===== src/rtl/sr_config_loader_pkg.sv =====
// rtl/sr_config_loader_pkg.sv - shared state encoding and sizing helper for the SR config loader
package sr_config_loader_pkg;

    typedef enum logic [2:0] {
        IDLE,
        FETCH,
        CAPTURE,
        START,
        WAIT,
        DONE
    } state_t;

    function automatic int calc_nwords(input int width, input int word_width);
        return (width + word_width - 1) / word_width;
    endfunction

endpackage


===== src/rtl/sync_edge_detect.sv =====
// rtl/sync_edge_detect.sv - two-flop synchroniser with a one-cycle rising-edge pulse
module sync_edge_detect (
    input  logic clk,
    input  logic rst,
    input  logic din,
    output logic rise
);

    logic meta;
    logic sync;
    logic sync_d;

    always_ff @(posedge clk or posedge rst) begin
        if (rst) begin
            meta   <= 1'b0;
            sync   <= 1'b0;
            sync_d <= 1'b0;
        end else begin
            meta   <= din;
            sync   <= meta;
            sync_d <= sync;
        end
    end

    assign rise = sync & ~sync_d;

endmodule


===== src/rtl/sr_config_loader.sv =====
// rtl/sr_config_loader.sv - pops config words from the command FIFO, strobes them into the SR block, starts it and waits for readback
module sr_config_loader
    import sr_config_loader_pkg::*;
#(
    parameter int WIDTH         = 170,
    parameter int WORD_WIDTH    = 16,
    parameter int NWORDS        = calc_nwords(WIDTH, WORD_WIDTH),
    parameter int DIV_WIDTH     = 6,
    parameter int HOLD_WIDTH    = 32,
    parameter int TIMEOUT_WIDTH = 24
) (
    input  logic                  clk,
    input  logic                  rst,
    input  logic                  go,
    input  logic                  abort,
    input  logic [DIV_WIDTH-1:0]  div,
    input  logic [WORD_WIDTH-1:0] cmd_fifo_dout,
    input  logic                  cmd_fifo_empty,
    output logic                  cmd_fifo_rd_en,
    output logic                  sr_wr_en,
    output logic [WORD_WIDTH-1:0] sr_din,
    output logic                  sr_start,
    input  logic                  sr_valid,
    output logic                  busy,
    output logic                  done,
    output logic                  timeout
);

    localparam int CNT_W = $clog2(NWORDS + 1);
    localparam logic [CNT_W-1:0] LAST_WORD = CNT_W'(NWORDS - 1);
    // to_cnt is about to become all-ones: exit on this cycle
    localparam logic [TIMEOUT_WIDTH-1:0] TO_LAST = {{(TIMEOUT_WIDTH-1){1'b1}}, 1'b0};

    state_t                   state;
    state_t                   state_n;
    logic [DIV_WIDTH-1:0]     div_q;
    logic [CNT_W-1:0]         word_cnt;
    logic [HOLD_WIDTH-1:0]    hold_cnt;
    logic [HOLD_WIDTH-1:0]    hold_limit;
    logic [TIMEOUT_WIDTH-1:0] to_cnt;
    logic [WORD_WIDTH-1:0]    din_q;
    logic                     valid_rise;

    sync_edge_detect u_valid_sync (
        .clk  (clk),
        .rst  (rst),
        .din  (sr_valid),
        .rise (valid_rise)
    );

    // Start must span a full divided-clock period so the SR block samples it
    always_comb begin
        hold_limit = '1;
        if (int'(div_q) + 1 < HOLD_WIDTH) begin
            hold_limit = (HOLD_WIDTH'(1) << (int'(div_q) + 1)) - 1'b1;
        end
    end

    always_comb begin
        state_n        = state;
        cmd_fifo_rd_en = 1'b0;
        case (state)
            IDLE: begin
                if (go) state_n = FETCH;
            end
            FETCH: begin
                if (!cmd_fifo_empty) begin
                    cmd_fifo_rd_en = 1'b1;
                    state_n        = CAPTURE;
                end
            end
            CAPTURE: begin
                state_n = (word_cnt == LAST_WORD) ? START : FETCH;
            end
            START: begin
                if (hold_cnt == hold_limit) state_n = WAIT;
            end
            WAIT: begin
                if (valid_rise || to_cnt == TO_LAST) state_n = DONE;
            end
            DONE: begin
                state_n = IDLE;
            end
            default: begin
                state_n = IDLE;
            end
        endcase
        if (abort && state != IDLE) begin
            state_n        = IDLE;
            cmd_fifo_rd_en = 1'b0;
        end
    end

    always_ff @(posedge clk or posedge rst) begin
        if (rst) begin
            state    <= IDLE;
            div_q    <= '0;
            word_cnt <= '0;
            hold_cnt <= '0;
            to_cnt   <= '0;
            din_q    <= '0;
            timeout  <= 1'b0;
        end else begin
            state    <= state_n;
            hold_cnt <= (state == START) ? hold_cnt + 1'b1 : '0;
            to_cnt   <= (state == WAIT) ? to_cnt + 1'b1 : '0;
            if (state == IDLE && go) begin
                div_q    <= div;
                word_cnt <= '0;
                timeout  <= 1'b0;
            end
            if (state == CAPTURE) begin
                din_q    <= cmd_fifo_dout;
                word_cnt <= word_cnt + 1'b1;
            end
            if (state == WAIT && !abort && !valid_rise && to_cnt == TO_LAST) begin
                timeout <= 1'b1;
            end
        end
    end

    // The FIFO word is presented combinationally so data and strobe share the CAPTURE cycle
    assign sr_din   = (state == CAPTURE) ? cmd_fifo_dout : din_q;
    assign sr_wr_en = (state == CAPTURE);
    assign sr_start = (state == START);
    assign busy     = (state != IDLE);
    assign done     = (state == DONE);

endmodule


===== config.mk =====
export PLATFORM = asap7
export DESIGN_NAME = sr_config_loader
export DESIGN_NICKNAME = d
export VERILOG_FILES = /design/src/rtl/sr_config_loader_pkg.sv /design/src/rtl/sync_edge_detect.sv /design/src/rtl/sr_config_loader.sv
export SDC_FILE = /design/constraint.sdc
export NUM_CORES = 1
export LEC_CHECK = 0
export ABC_AREA = 1
export BUFFER_PORTS_ARGS = -buffer_cell BUFx2_ASAP7_75t_R
export CAP_MARGIN = 20
export CORE_MARGIN = 1
export CORE_UTILIZATION = 45
export CORNER = WC
export CTS_CLUSTER_SIZE = 8
export DETAILED_ROUTE_END_ITERATION = 8
export HOLD_SLACK_MARGIN = 3.0
export PLACE_DENSITY = 0.61
export SLEW_MARGIN = 20
export SYNTH_ARGS = -nofsm -noshare
export SYNTH_HDL_FRONTEND = slang
export SYNTH_SLANG_ARGS = --single-unit

===== constraint.sdc =====
# times in ps, capacitances in fF
create_clock -name clk -period 740 [get_ports clk]
set_clock_uncertainty 15 [all_clocks]
set_input_delay 37 -clock clk [delete_from_list [all_inputs] [get_ports clk]]
set_output_delay 37 -clock clk [all_outputs]
set_load 3 [all_outputs]

After elaboration in Yosys (flattened, before gate mapping)

Cells that the tools add are included.

Reduce and logical (&&, ||, !) cells: 13
Multipliers: 0
Div/mod/pow operators: 0
Bitwise logic cells: 2
Shift operators: 1
Muxes and demuxes: 18
Eq/ne operators: 12
Add/sub/neg operators: 5
Magnitude comparators: 1

Operators with widths:

| kind                  | number |
|---|---|
| $mux 32               | 2 |
| $add 32x1->32 const B | 1 |
| $eq 32x32->1          | 1 |
| $lt 32x7->1 const B   | 1 |
| $shl 1x7->32 const A  | 1 |
| $sub 32x1->32 const B | 1 |
| $add 24x1->24 const B | 1 |
| $eq 24x24->1 const B  | 1 |
| $mux 24               | 1 |
| $mux 16               | 1 |
| $mux 3                | 5 |
| $pmux 3 s5            | 1 |
| $ne 3x3->1 const B    | 3 |
| $mux 4                | 2 |
| $add 6x1->7 const B   | 1 |
| $eq 3x2->1 const B    | 2 |
| $eq 3x3->1 const B    | 2 |
| $logic_and 1x1->1     | 5 |
| $mux 1                | 5 |
| $add 4x1->4 const B   | 1 |
| $eq 4x4->1 const B    | 1 |
| $reduce_and 4->1      | 1 |
| $reduce_bool 2->1     | 2 |
| $eq 3x1->1 const B    | 1 |
| other kinds (8)       | 9 |

Input bits: 28
Bits in registers: 89
Memories kept: 0
Output and inout port bits: 22
ROM bits: 0
Bits in latches: 0
RAM bits: 0

Depth between registers and ports, before layout

Gate-level depths: netlist of the first run.

Depth after elaboration: 8
Depth in mapped cells: 17
Gate-level depth less buffers: 16

Cells and area by module

A second synthesis of the first run with hierarchy kept.

Cell total of the unflattened synthesis: 732
Area, all modules: 92.364 sq um

Modules (own cells, without submodules):

| module           | times used | area an instance (sq um) | sequential area each (sq um) | cells each |
|---|---|---|---|---|
| sr_config_loader | 1          | 90.833                   | 32.601                       | 723 |
| sync_edge_detect | 1          | 1.531                    | 1.137                        | 9 |

Worst setup path before layout of the first run

Ideal clock, no wire load.

Path kind: flip-flop to flip-flop
Start: register hold_cnt[1]
End: register hold_cnt[28]
Path buffers: 1
Data arrival time: 587.9 ps
Setup slack: 103.4 ps
Setup time: 33.8 ps
Period minus slack after synthesis: 636.6 ps
Cell stages (with the launch flop): 16
Cell sequence: DFFASRHQNx1 NOR2x1 AND2x2 NAND2x1 NOR2x1 AND3x1 NAND2x1 NOR2x1 INVx1 NOR2x1 INVx2 OR4x1 BUFx3 INVx2 AO21x1 AND2x2

Longest elaborated chain between the ends: 2

Ends and longest elaborated chain:

| element                | RTL line                | RTL |
|---|---|---|
| start, declared        | sr_config_loader.sv:38  | `logic [HOLD_WIDTH-1:0] hold_cnt;` |
| start signal, assigned | sr_config_loader.sv:105 | `hold_cnt <= (state == START) ? hold_cnt + 1'b1 : '0;` |
| $add 32x1->32          | sr_config_loader.sv:105 |  |
| $mux 32                | sr_config_loader.sv:105 |  |

Every way passes these cells.
A chain may end at the register's enable or synchronous reset.

Worst setup path after layout of the first run

Start: register div_q[3]
End: register state[0]

Longest elaborated chain between the ends: 7

Ends and longest elaborated chain:

| element                             | RTL line                                       | RTL |
|---|---|---|
| start, declared                     | sr_config_loader.sv:36                         | `logic [DIV_WIDTH-1:0] div_q;` |
| start signal, assigned              | sr_config_loader.sv:108                        | `div_q <= div;` |
| $add 6x1->7 *                       | sr_config_loader.sv:54, sr_config_loader.sv:55 |  |
| $shl 1x7->32                        | sr_config_loader.sv:55                         | `hold_limit = (HOLD_WIDTH'(1) << (int'(div_q) + 1)) - 1'b1;` |
| $sub 32x1->32                       | sr_config_loader.sv:55                         |  |
| $mux 32 *                           | sr_config_loader.sv:54                         | `if (int'(div_q) + 1 < HOLD_WIDTH) begin` |
| $eq 32x32->1 *                      | sr_config_loader.sv:76                         | `if (hold_cnt == hold_limit) state_n = WAIT;` |
| $ne 3x1->1 (no source line) *       | --                                             |  |
| $reduce_and 4->1 (no source line) * | --                                             |  |
| end signal, assigned                | sr_config_loader.sv:104                        | `state <= state_n;` |
| end, declared                       | sr_config_loader.sv:34                         | `state_t state;` |

Every way passes the cells marked *; elsewhere a longest branch is shown, timed or not.

==> results of run 1 <==
[tightest hold or removal path: stages]
cell and delay [ps]:
BUFx2 23, BUFx2 26, BUFx2 26, OA21x2 34
[stage by stage]
| step | utilization (%) | cell area [µm²] | setup slack, ps | hold WS (ps) | cells |
|---|---|---|---|---|---|
| floorplan | - | 92.9 | 103 | 3.14 | 778 |
| global placement | 50.9 | 98.4 | 57.4 | 29.1 | 919 |
| detailed placement | 50.9 | 98.4 | 51.7 | 28.9 | 919 |
| CTS | 53.6 | 104 | 18.5 | 4.06 | 987 |
| global route | 54.4 | 105 | 3.46 | 3.02 | 1002 |
| finish | 54.4 | 105 | 31.3 | 7.77 | 1002 |
[cells by family (layout without fill, tap and decap cells)]
group	Yosys count	after routing	share of synthesized area, %
other	1	89	0.0491
AOI/OAI and AO/OA	138	138	16.7
buffers and inverters	143	265	8.33
DFF	89	89	37.9
xor gates and xnor gates	26	26	4.68
and+or+nand+nor	293	293	32.3
[Yosys cell counts]
| master | count |
|---|---|
| AND2x2 | 29 |
| AND2x4 | 1 |
| AND3x1 | 47 |
| AND4x1 | 11 |
| AND5x1 | 3 |
| AO21x1 | 50 |
| AO22x1 | 1 |
| AO22x2 | 1 |
| AO32x1 | 1 |
| AOI211x1 | 8 |
| AOI21x1 | 22 |
| AOI221x1 | 1 |
| AOI22x1 | 1 |
| BUFx12f | 2 |
| BUFx2 | 17 |
| BUFx3 | 2 |
| DFFASRHQNx1 | 89 |
| INVx1 | 117 |
| INVx2 | 2 |
| INVx3 | 2 |
| INVx5 | 1 |
| NAND2x1 | 74 |
| NAND2x2 | 4 |
| NAND3x1 | 19 |
| NAND3x2 | 1 |
| NOR2x1 | 75 |
| NOR2x2 | 8 |
| NOR3x1 | 7 |
| OA21x2 | 28 |
| OAI21x1 | 24 |
| OAI22x1 | 1 |
| OR3x1 | 10 |
| OR4x1 | 4 |
| TIEHIx1 | 1 |
| XNOR2x2 | 3 |
| XOR2x2 | 23 |
[power groups by stage]
stage | clock [mW] | sequential [mW] | combinational, mW
after CTS | 0.0599 | 0.116 | 0.277
after global placement | 0 | 0.118 | 0.270
after detailed placement | 0 | 0.118 | 0.272
after floorplan | 0 | 0.111 | 0.246
final | 0.0589 | 0.116 | 0.281
after global routing | 0.0631 | 0.117 | 0.295
[area by class of cell]
| cell class | count | area share (%) |
|---|---|---|
| multi-input cells | 457 | 45.5 |
| repair buffers | 129 | 9.42 |
| clock inverters | 4 | 0.360 |
| tie cells | 89 | 3.70 |
| clock buffers | 10 | 0.942 |
| inverters | 122 | 5.25 |
| flip-flops and latches | 89 | 32.0 |
| well taps | 102 | 2.83 |
[flip-flops by register name (all words and copies together) (netlist names)]
register and count:
u_valid_sync.sync_d 1, state 3, din_q 16, u_valid_sync.sync 1, hold_cnt 32, to_cnt 24, div_q 6, u_valid_sync.meta 1
timeout 1, word_cnt 4
[worst paths after layout]
kind,start,endpoint
setup / recovery,div_q[3],state[0]
hold / removal,div[4],div_q[4]
setup reg to reg,div_q[3],state[0]
hold reg to reg,u_valid_sync.sync,u_valid_sync.sync_d
max in group asynchronous,rst,to_cnt[20]
min in group asynchronous,rst,hold_cnt[2]
[layer usage]
metal | vias up | global-route usage (%) | part of all wire [%]
M6 | 0 | 0 | 0
M5 | 0 | 1.80 | 2.3
M3 | 251 | 16.8 | 51
M2 | 3543 | 18.7 | 39
M1 | 2529 | - | -
M4 | 38 | 2.35 | 7.1
M7 | - | 0 | 0
[what timing repair did]
item	CTS	global route
setup endpoints to repair	0	1
hold buffers	54	11
endpoints found under the hold margin	88	22
setup buffers	0	2
==> run_results.csv, run 1 <==
group,metric,value,unit
hold_path,whs_path_depth,4,
cts,root_buffer,"BUFx4",
cts,cts_tree,"built",
power_and_ir_drop,pwr-share-seq,25.4,%
power_and_ir_drop,internal_power,0.234,mW
timing,slew_headroom,26.0,%
placed_design,dp_hpwl,1300,µm
global_route,grt_pass1_vias,6006,
finish,drive_above_1_share,27.4,%
logic_synthesis,synthTopCellsByArea,"DFFASRHQNx1 (38%), NOR2x1 (7.4%), NAND2x1 (7.3%)",
power_and_ir_drop,switchingPower,0.221,mW
setup_path,cp_cell_sequence,"NOR2x2 -> NAND2x2 -> OAI21x1 -> NOR2x2 -> BUFx6f -> OAI21x1 -> AND2x2 -> INVx1 -> NOR2x1 -> XOR2x2 -> NAND2x2 -> NOR2x2 -> NAND3x2 -> AOI21x1 -> AOI21x1 -> BUFx2",
cts,cts_resized,0,
power_and_ir_drop,p_comb_share,61.7,%
finish,fill_cells,1033,
cts,htree_num_levels,3,
floorplan,start_util,46.1,%
power_and_ir_drop,p_total,0.456,mW
floorplan,dieArea,258,µm²
timing,hold_viol,0,
setup_path,rrSetupSlack,31,ps
setup_path,end_kind,"flop",
global_route,grt_max_degree,64,
global_route,overflow,0,
timing,finalCritPeriodShare,95.8,%
run_status,status,"complete, no violations",
hold_path,hold_class,"primary input to flop",
logic_synthesis,syn-cell-area,89.1,µm²
cts,clk_pin_slew,43,ps
logic_synthesis,syn_inst,690,
power_and_ir_drop,power_leakage,1030,nW
placed_design,port_buffers,49,
setup_path,path_max_fanout,11,
flow_run,cap_violations,0,
timing,post-route-min-period,709,ps
timing,rsz0062_at_grt,"false",
setup_path,slowest_delay,136,ps
timing,tightestPinTransition,237,ps
setup_path,cp_data_required_time,789,ps
cts,clockBufferDepth,2,
floorplan,die_h,16.1,µm
cts,clock-sinks,89,
setup_path,arrival,758,ps
drt,routed-wl-m3,870,µm
floorplan,rows,51,
setup_path,crit_buf_inv,3,
finish,mostFrequentLayoutCell,"BUFx2",
logic_synthesis,ys_types,36,
cts,clock_latency,97,ps
setup_path,start_kind,"flop",
setup_path,cp_slowest_cell,"DFFASRHQNx1",
finish,area_growth,18.2,%
setup_path,cp_common_cell,"NOR2x2",
drt,detail-route-antenna-nets,0,
logic_synthesis,postSynthRegisterBits,89,
timing,timing.setup.tns,0,ps
finish,final_nets,925,
setup_path,path_depth,16,
logic_synthesis,syn_area_per_cell,0.129,µm²
drt,wl_m4,121,µm
drt,drc_errors,0,
power_and_ir_drop,switching_share,48.4,%
placed_design,globalplace.congestion,0.596,
finish,final_cell_mix,"BUFx2 (127), INVx1 (116), DFFASRHQNx1 (89), TIEHIx1 (89), NOR2x1 (75)",
drt,vias_per_cell,6.35,
logic_synthesis,ys_warn_count,1,
drt,routedWlPerCell,1.70,µm
logic_synthesis,seq_area_frac_synth,37.9,%
setup_path,r2r_cells,16,
power_and_ir_drop,power_frac_clock,12.9,%
drt,firstDrtPassIters,4,
timing,max_freq,1410,MHz
logic_synthesis,yosys.area.top_type,"DFFASRHQNx1",
global_route,grt_pass1_wl,2800,µm
floorplan,ioPinCount,50,
finish,insertedDiodeCount,0,
finish,seq_area,33.7,µm²
setup_path,crit_type,"flop to flop",
floorplan,die_x,16.1,µm
drt,wl,1710,µm
cts,numCtsBuffers,9,
logic_synthesis,yosys.area.top_type_share,37.9,%
drt,drt_first_iter_violations,155,
finish,multiInputGateArea,47.9,µm²
drt,routedLengthm2,674,µm
floorplan,core,193,µm²
timing,slew_viol_final,0,
setup_path,path_delay_family,"simple AND/OR/NAND/NOR gates",
power_and_ir_drop,vdd_drop_max,1.19,mV
timing,setup_viol,0,
power_and_ir_drop,powerDensity,4330,nW/µm²
global_route,grt_util_all_layers,8.14,%
drt,vias,6361,
(Power assumes the default switching activity.)
==> inputs of run 2 (changes only) <==
==> constraint.sdc (replaced) <==
# times in ps, capacitances in fF
create_clock -name clk -period 870 [get_ports clk]
set_clock_uncertainty 15 [all_clocks]
set_input_delay 43.5 -clock clk [delete_from_list [all_inputs] [get_ports clk]]
set_output_delay 43.5 -clock clk [all_outputs]
set_load 3 [all_outputs]
==> run 2 against run 1 <==
  * Count of clock-buffer cells in the layout increased by 1
  * Power shrank 15%
  * Non-clock buffer count is 18 lower
  * Largest cell class unchanged
==> run_results.csv, run 2 (synthesized netlist as in run 1, its figures left out) <==
group,metric,value,unit
run_status,status,"complete, no violations",
global_route,overflow,0,
global_route,grt_util_all_layers,8.33,%
finish,mostFrequentLayoutCell,"INVx1",
setup_path,cp_data_required_time,924,ps
floorplan,start_util,46.1,%
placed_design,globalplace.congestion,0.582,
finish,largest_reg_flops,32,
floorplan,core,193,µm²
finish,fill_cells,1032,
timing,finalCritPeriodShare,87.8,%
timing,fin_ws,106,ps
placed_design,port_buffers,49,
cts,clk_pin_slew,43,ps
cts,root_buffer,"BUFx4",
setup_path,regToRegStartpoint,"div_q[2]",
global_route,grt_pass1_wl,2850,µm
placed_design,dp_hpwl,1330,µm
finish,top_register,"hold_cnt",
power_and_ir_drop,vdd_drop_max,0.959,mV
setup_path,arrival,818,ps
setup_path,path_max_fanout,12,
setup_path,end_kind,"flop",
finish,reg.largest.list,"hold_cnt x32, to_cnt x24, din_q x16",
hold_path,hold_class,"primary input to flop",
finish,insertedDiodeCount,0,
global_route,grt_pass1_vias,5955,
cts,clock-sinks,89,
timing,rsz0062_at_grt,"false",
timing,max_freq,1310,MHz
finish,final_nets,907,
finish,drive_above_1_share,26.1,%
flow_run,cap_violations,0,
drt,drc_errors,0,
power_and_ir_drop,p_total,0.389,mW
timing,setup_viol,0,
cts,htree_num_levels,3,
floorplan,die_x,16.1,µm
floorplan,die_h,16.1,µm
timing,hold_viol,0,
hold_path,min-delay-start,"div[0]",
setup_path,worstSetupStartpoint,"div_q[2]",
setup_path,crit_type,"flop to flop",
drt,firstDrtPassIters,3,
drt,routedWlPerCell,1.77,µm
timing,post-route-min-period,764,ps
timing,slew_headroom,27.7,%
power_and_ir_drop,powerDensity,3730,nW/µm²
floorplan,ioPinCount,50,
cts,cts_tree,"built",
drt,vias,6339,
floorplan,dieArea,258,µm²
finish,final_cell_mix,"INVx1 (116), BUFx2 (110), DFFASRHQNx1 (89), TIEHIx1 (89), NOR2x1 (75)",
timing,slew_viol_final,0,
cts,clockBufferDepth,2,
floorplan,rows,51,
power_and_ir_drop,power_leakage,1000,nW
setup_path,start_kind,"flop",
placed_design,post-place-ws,140,ps
cts,ctsHoldBuffers,54,
global_route,grt_max_degree,55,
drt,detail-route-antenna-nets,0,
cts,cts_setup_buffers,0,
timing,tightestPinTransition,231,ps
drt,wl,1740,µm
cts,cts_resized,0,
drt,drt_first_iter_violations,145,
timing,whs,10.9,ps
timing,timing.setup.tns,0,ps
finish,area_growth,16.9,%
drt,vias_per_cell,6.43,
cts,numCtsBuffers,9,
finish,fin_util,53.9,%
cts,clock_latency,96,ps
==> run 2: cell count changes in the layout (fill, tap and decap cells not counted) <==
| cell | delta |
|---|---|
| BUFx2 | -17 |
| BUFx10 | +1 |
| BUFx12f | -1 |
| BUFx16f | -1 |
| BUFx8 | +1 |
| CKINVDCx5p33 | +1 |
| INVx4 | +1 |
| INVx6 | -1 |
==> run 2: path summary, 6_finish.rpt <==
| kind | endpoint | slack [ps] | cells after the start |
|---|---|---|---|
| min reg2reg | u_valid_sync.sync_d | 56 | 1 |
| max reg2reg | state[0] | 106 | 15 |
| max | state[0] | 106 | 15 |
| max in group asynchronous | hold_cnt[22] | 573 | 7 |
| min | div_q[0] | 11 | 4 |
| min in group asynchronous | div_q[3] | 22 | 4 |
==> run 2: stage by stage <==
stage / cell area, µm² / std cells
final: 104 / 986
after global routing: 104 / 986
after CTS: 104 / 984
after detailed placement: 98.0 / 914
after global placement: 98.0 / 914
after floorplan: 92.9 / 778
==> run 2: per-layer routing <==
metal / global-route usage [%] / routed length (µm) / part of all wire (%)
M4: 2.05 / 99 / 5.7
M6: 0 / 0 / 0
M7: 0 / 0 / 0
M3: 17.0 / 885 / 51
M2: 19.7 / 720 / 41
M5: 1.80 / 36 / 2.1
==> run 2: power breakdown <==
group	switching (mW)	internal [mW]	leakage (nW)
sequential	0.0144	0.0842	176
combinational	0.140	0.0938	801
clock	0.0339	0.0211	26.6
total	0.188	0.199	1000
==> run 2: worst max-delay path: stages (launching register included) <==
cell         delay (ps)
DFFASRHQNx1         154
NOR2x2               72
NAND2x2              50
OAI21x1              56
NOR2x2               85
OAI21x1              33
AND2x2               42
INVx1                23
NOR2x1               21
XOR2x2               48
NAND2x2              21
NOR2x2               20
NAND3x2              28
AOI21x1              19
AOI21x1              18
BUFx2                29
==> run 2: final cells by class <==
class	count	area [µm²]	area share (%)
clock inverter	5	0.671	0.644
tie	89	3.89	3.74
multi-input combinational	457	47.9	46.0
tap	102	2.97	2.86
timing repair buffer	111	8.30	7.97
clock buffer	11	1.17	1.12
sequential	89	33.7	32.4
inverter	122	5.53	5.31
==> inputs of run 3 (changes only) <==
--- a/config.mk
+++ b/config.mk
@@ -8,6 +8,7 @@
 export ABC_AREA = 1
 export BUFFER_PORTS_ARGS = -buffer_cell BUFx2_ASAP7_75t_R
 export CAP_MARGIN = 20
+export CORE_ASPECT_RATIO = 0.5
 export CORE_MARGIN = 1
 export CORE_UTILIZATION = 45
 export CORNER = WC
==> run 3 against run 2 <==
  * Critical path depth unchanged
  * Core utilization decreased by 0.41 points
  * Global-route usage about the same
  * Critical path type unchanged
==> run_results.csv, run 3 (synthesized netlist as in run 1, its figures left out) <==
group,metric,value,unit
drt,vias,6246,
timing,hold_viol,0,
setup_path,regToRegStartpoint,"div_q[2]",
timing,rsz0062_at_grt,"false",
setup_path,path_delay_family,"simple AND/OR/NAND/NOR gates",
setup_path,cp_cell_sequence,"NOR2x2 -> NAND2x2 -> OAI21x1 -> NOR2x2 -> OAI21x1 -> AND2x2 -> INVx1 -> NOR2x1 -> XOR2x2 -> NAND2x2 -> NOR2x2 -> NAND3x2 -> AOI21x1 -> AOI21x1 -> BUFx2",
setup_path,cp_data_required_time,927,ps
cts,numCtsBuffers,9,
power_and_ir_drop,powerDensity,3770,nW/µm²
placed_design,port_buffers,49,
floorplan,core,193,µm²
timing,slew_viol_final,0,
drt,wl,1730,µm
power_and_ir_drop,power_leakage,998,nW
setup_path,rrSetupSlack,105,ps
cts,clk_pin_slew,45,ps
setup_path,slowest_delay,158,ps
finish,largest_reg_flops,32,
setup_path,crit_type,"flop to flop",
flow_run,cap_violations,0,
floorplan,dieArea,262,µm²
run_status,status,"complete, no violations",
timing,setup_viol,0,
cts,cts_resized,0,
cts,root_buffer,"BUFx4",
setup_path,cp_common_cell,"NOR2x2",
timing,post-route-min-period,765,ps
timing,timing.setup.tns,0,ps
timing,slew_headroom,33.8,%
hold_path,hold_class,"primary input to flop",
drt,detail-route-antenna-nets,0,
global_route,grt_max_degree,61,
finish,final_nets,906,
cts,clock_latency,98,ps
global_route,grt_pass1_wl,2800,µm
setup_path,r2r_cells,15,
cts,htree_num_levels,3,
placed_design,dp_hpwl,1320,µm
setup_path,crit_buf_inv,2,
drt,drt_first_iter_violations,126,
drt,routedWlPerCell,1.81,µm
setup_path,arrival,822,ps
drt,vias_per_cell,6.54,
drt,drc_errors,0,
cts,clockBufferDepth,2,
finish,mostFrequentLayoutCell,"INVx1",
finish,drive_above_1_share,26.0,%
cts,cts_setup_buffers,0,
timing,max_freq,1310,MHz
cts,clock-sinks,89,
global_route,grt_util_all_layers,8.36,%
setup_path,cp_slowest_cell,"DFFASRHQNx1",
setup_path,reg2reg_to,"state[0]",
floorplan,die_h,11.9,µm
hold_path,min-delay-start,"cmd_fifo_dout[13]",
setup_path,start_kind,"flop",
placed_design,dp_cells,885,
global_route,grt_pass1_vias,5757,
floorplan,start_util,46.2,%
drt,firstDrtPassIters,3,
cts,cts_tree,"built",
finish,insertedDiodeCount,0,
hold_path,whs_path_depth,4,
setup_path,path_max_fanout,12,
finish,final_cell_mix,"INVx1 (116), BUFx2 (111), DFFASRHQNx1 (89), TIEHIx1 (89), NOR2x1 (75)",
timing,finalCritPeriodShare,88.0,%
floorplan,die_x,21.9,µm
power_and_ir_drop,vdd_drop_max,1.14,mV
floorplan,rows,36,
finish,top_register,"hold_cnt",
global_route,overflow,0,
setup_path,end_kind,"flop",
hold_path,hold-path-endpoint,"din_q[13]",
finish,instances_no_fill,955,
finish,fill_cells,1030,
floorplan,ioPinCount,50,
finish,reg.largest.list,"hold_cnt x32, to_cnt x24, din_q x16",
finish,area_growth,15.6,%
placed_design,globalplace.congestion,0.571,
timing,tightestPinTransition,212,ps
-- run 3: power breakdown --
part           total, mW  leakage [nW]  internal, mW  switching, mW
clock             0.0551          26.3        0.0192         0.0359
sequential        0.0980           176        0.0841         0.0137
combinational      0.235           796        0.0934          0.141
-- run 3: layout make-up --
cell class	instances	area (µm²)	share of cell area, %
clock buffers	10	0.991	0.963
clock inverters	6	0.831	0.807
inverters	122	5.53	5.37
multi-input cells	457	47.9	46.5
flip-flops and latches	89	33.7	32.8
well taps	72	2.10	2.04
tie cells	89	3.89	3.78
repair buffers	110	8.02	7.79
-- run 3: per-layer routing --
metal	track usage, %	up-vias	part of all wire (%)	wire [µm]
M1	-	2492	-	-
M2	21.0	3437	44	759
M3	15.9	278	46	789
M4	2.79	39	8.4	146
M5	1.27	0	1.9	32
M6	0	0	0	0
M7	0	-	0	0
-- run 3: repair_timing --
item                       4_1_cts  5_1_grt
setup endpoints to repair        0        0
hold endpoints to repair        85        0
hold buffers                    54        0
-- run 3: through the flow --
| step | worst slack [ps] | area (µm²) | hold slack [ps] | util (%) | power, mW |
|---|---|---|---|---|---|
| finish | 105 | 103 | 11.3 | 53.4 | 0.388 |
| detailed placement | 136 | 97.2 | 35.5 | 50.5 | 0.330 |
| global placement | 152 | 97.2 | 35.6 | 50.5 | 0.330 |
| global route | 77.2 | 103 | 4.91 | 53.4 | 0.406 |
| CTS | 107 | 103 | 6.98 | 53.4 | 0.390 |
| floorplan | 233 | 92.9 | 9.64 | - | 0.304 |
-- run 3: worst max path at each step --
stage	start	to	slack, ps	cells after the start
6_report	div_q[2]	state[0]	105	15
5_1_grt	div_q[2]	state[0]	77	15
4_1_cts	div_q[2]	state[0]	107	15
3_5_place_dp	div_q[2]	state[2]	136	14
3_3_place_gp	div_q[2]	state[2]	152	14
2_1_floorplan	hold_cnt[1]	hold_cnt[28]	233	15
-- run 3: worst register-to-register path: stages, from the launching register on --
cell         delay, ps
DFFASRHQNx1        158
NOR2x2              75
NAND2x2             51
OAI21x1             56
NOR2x2              85
OAI21x1             33
AND2x2              41
INVx1               22
NOR2x1              20
XOR2x2              48
NAND2x2             21
NOR2x2              20
NAND3x2             29
AOI21x1             20
AOI21x1             18
BUFx2               29
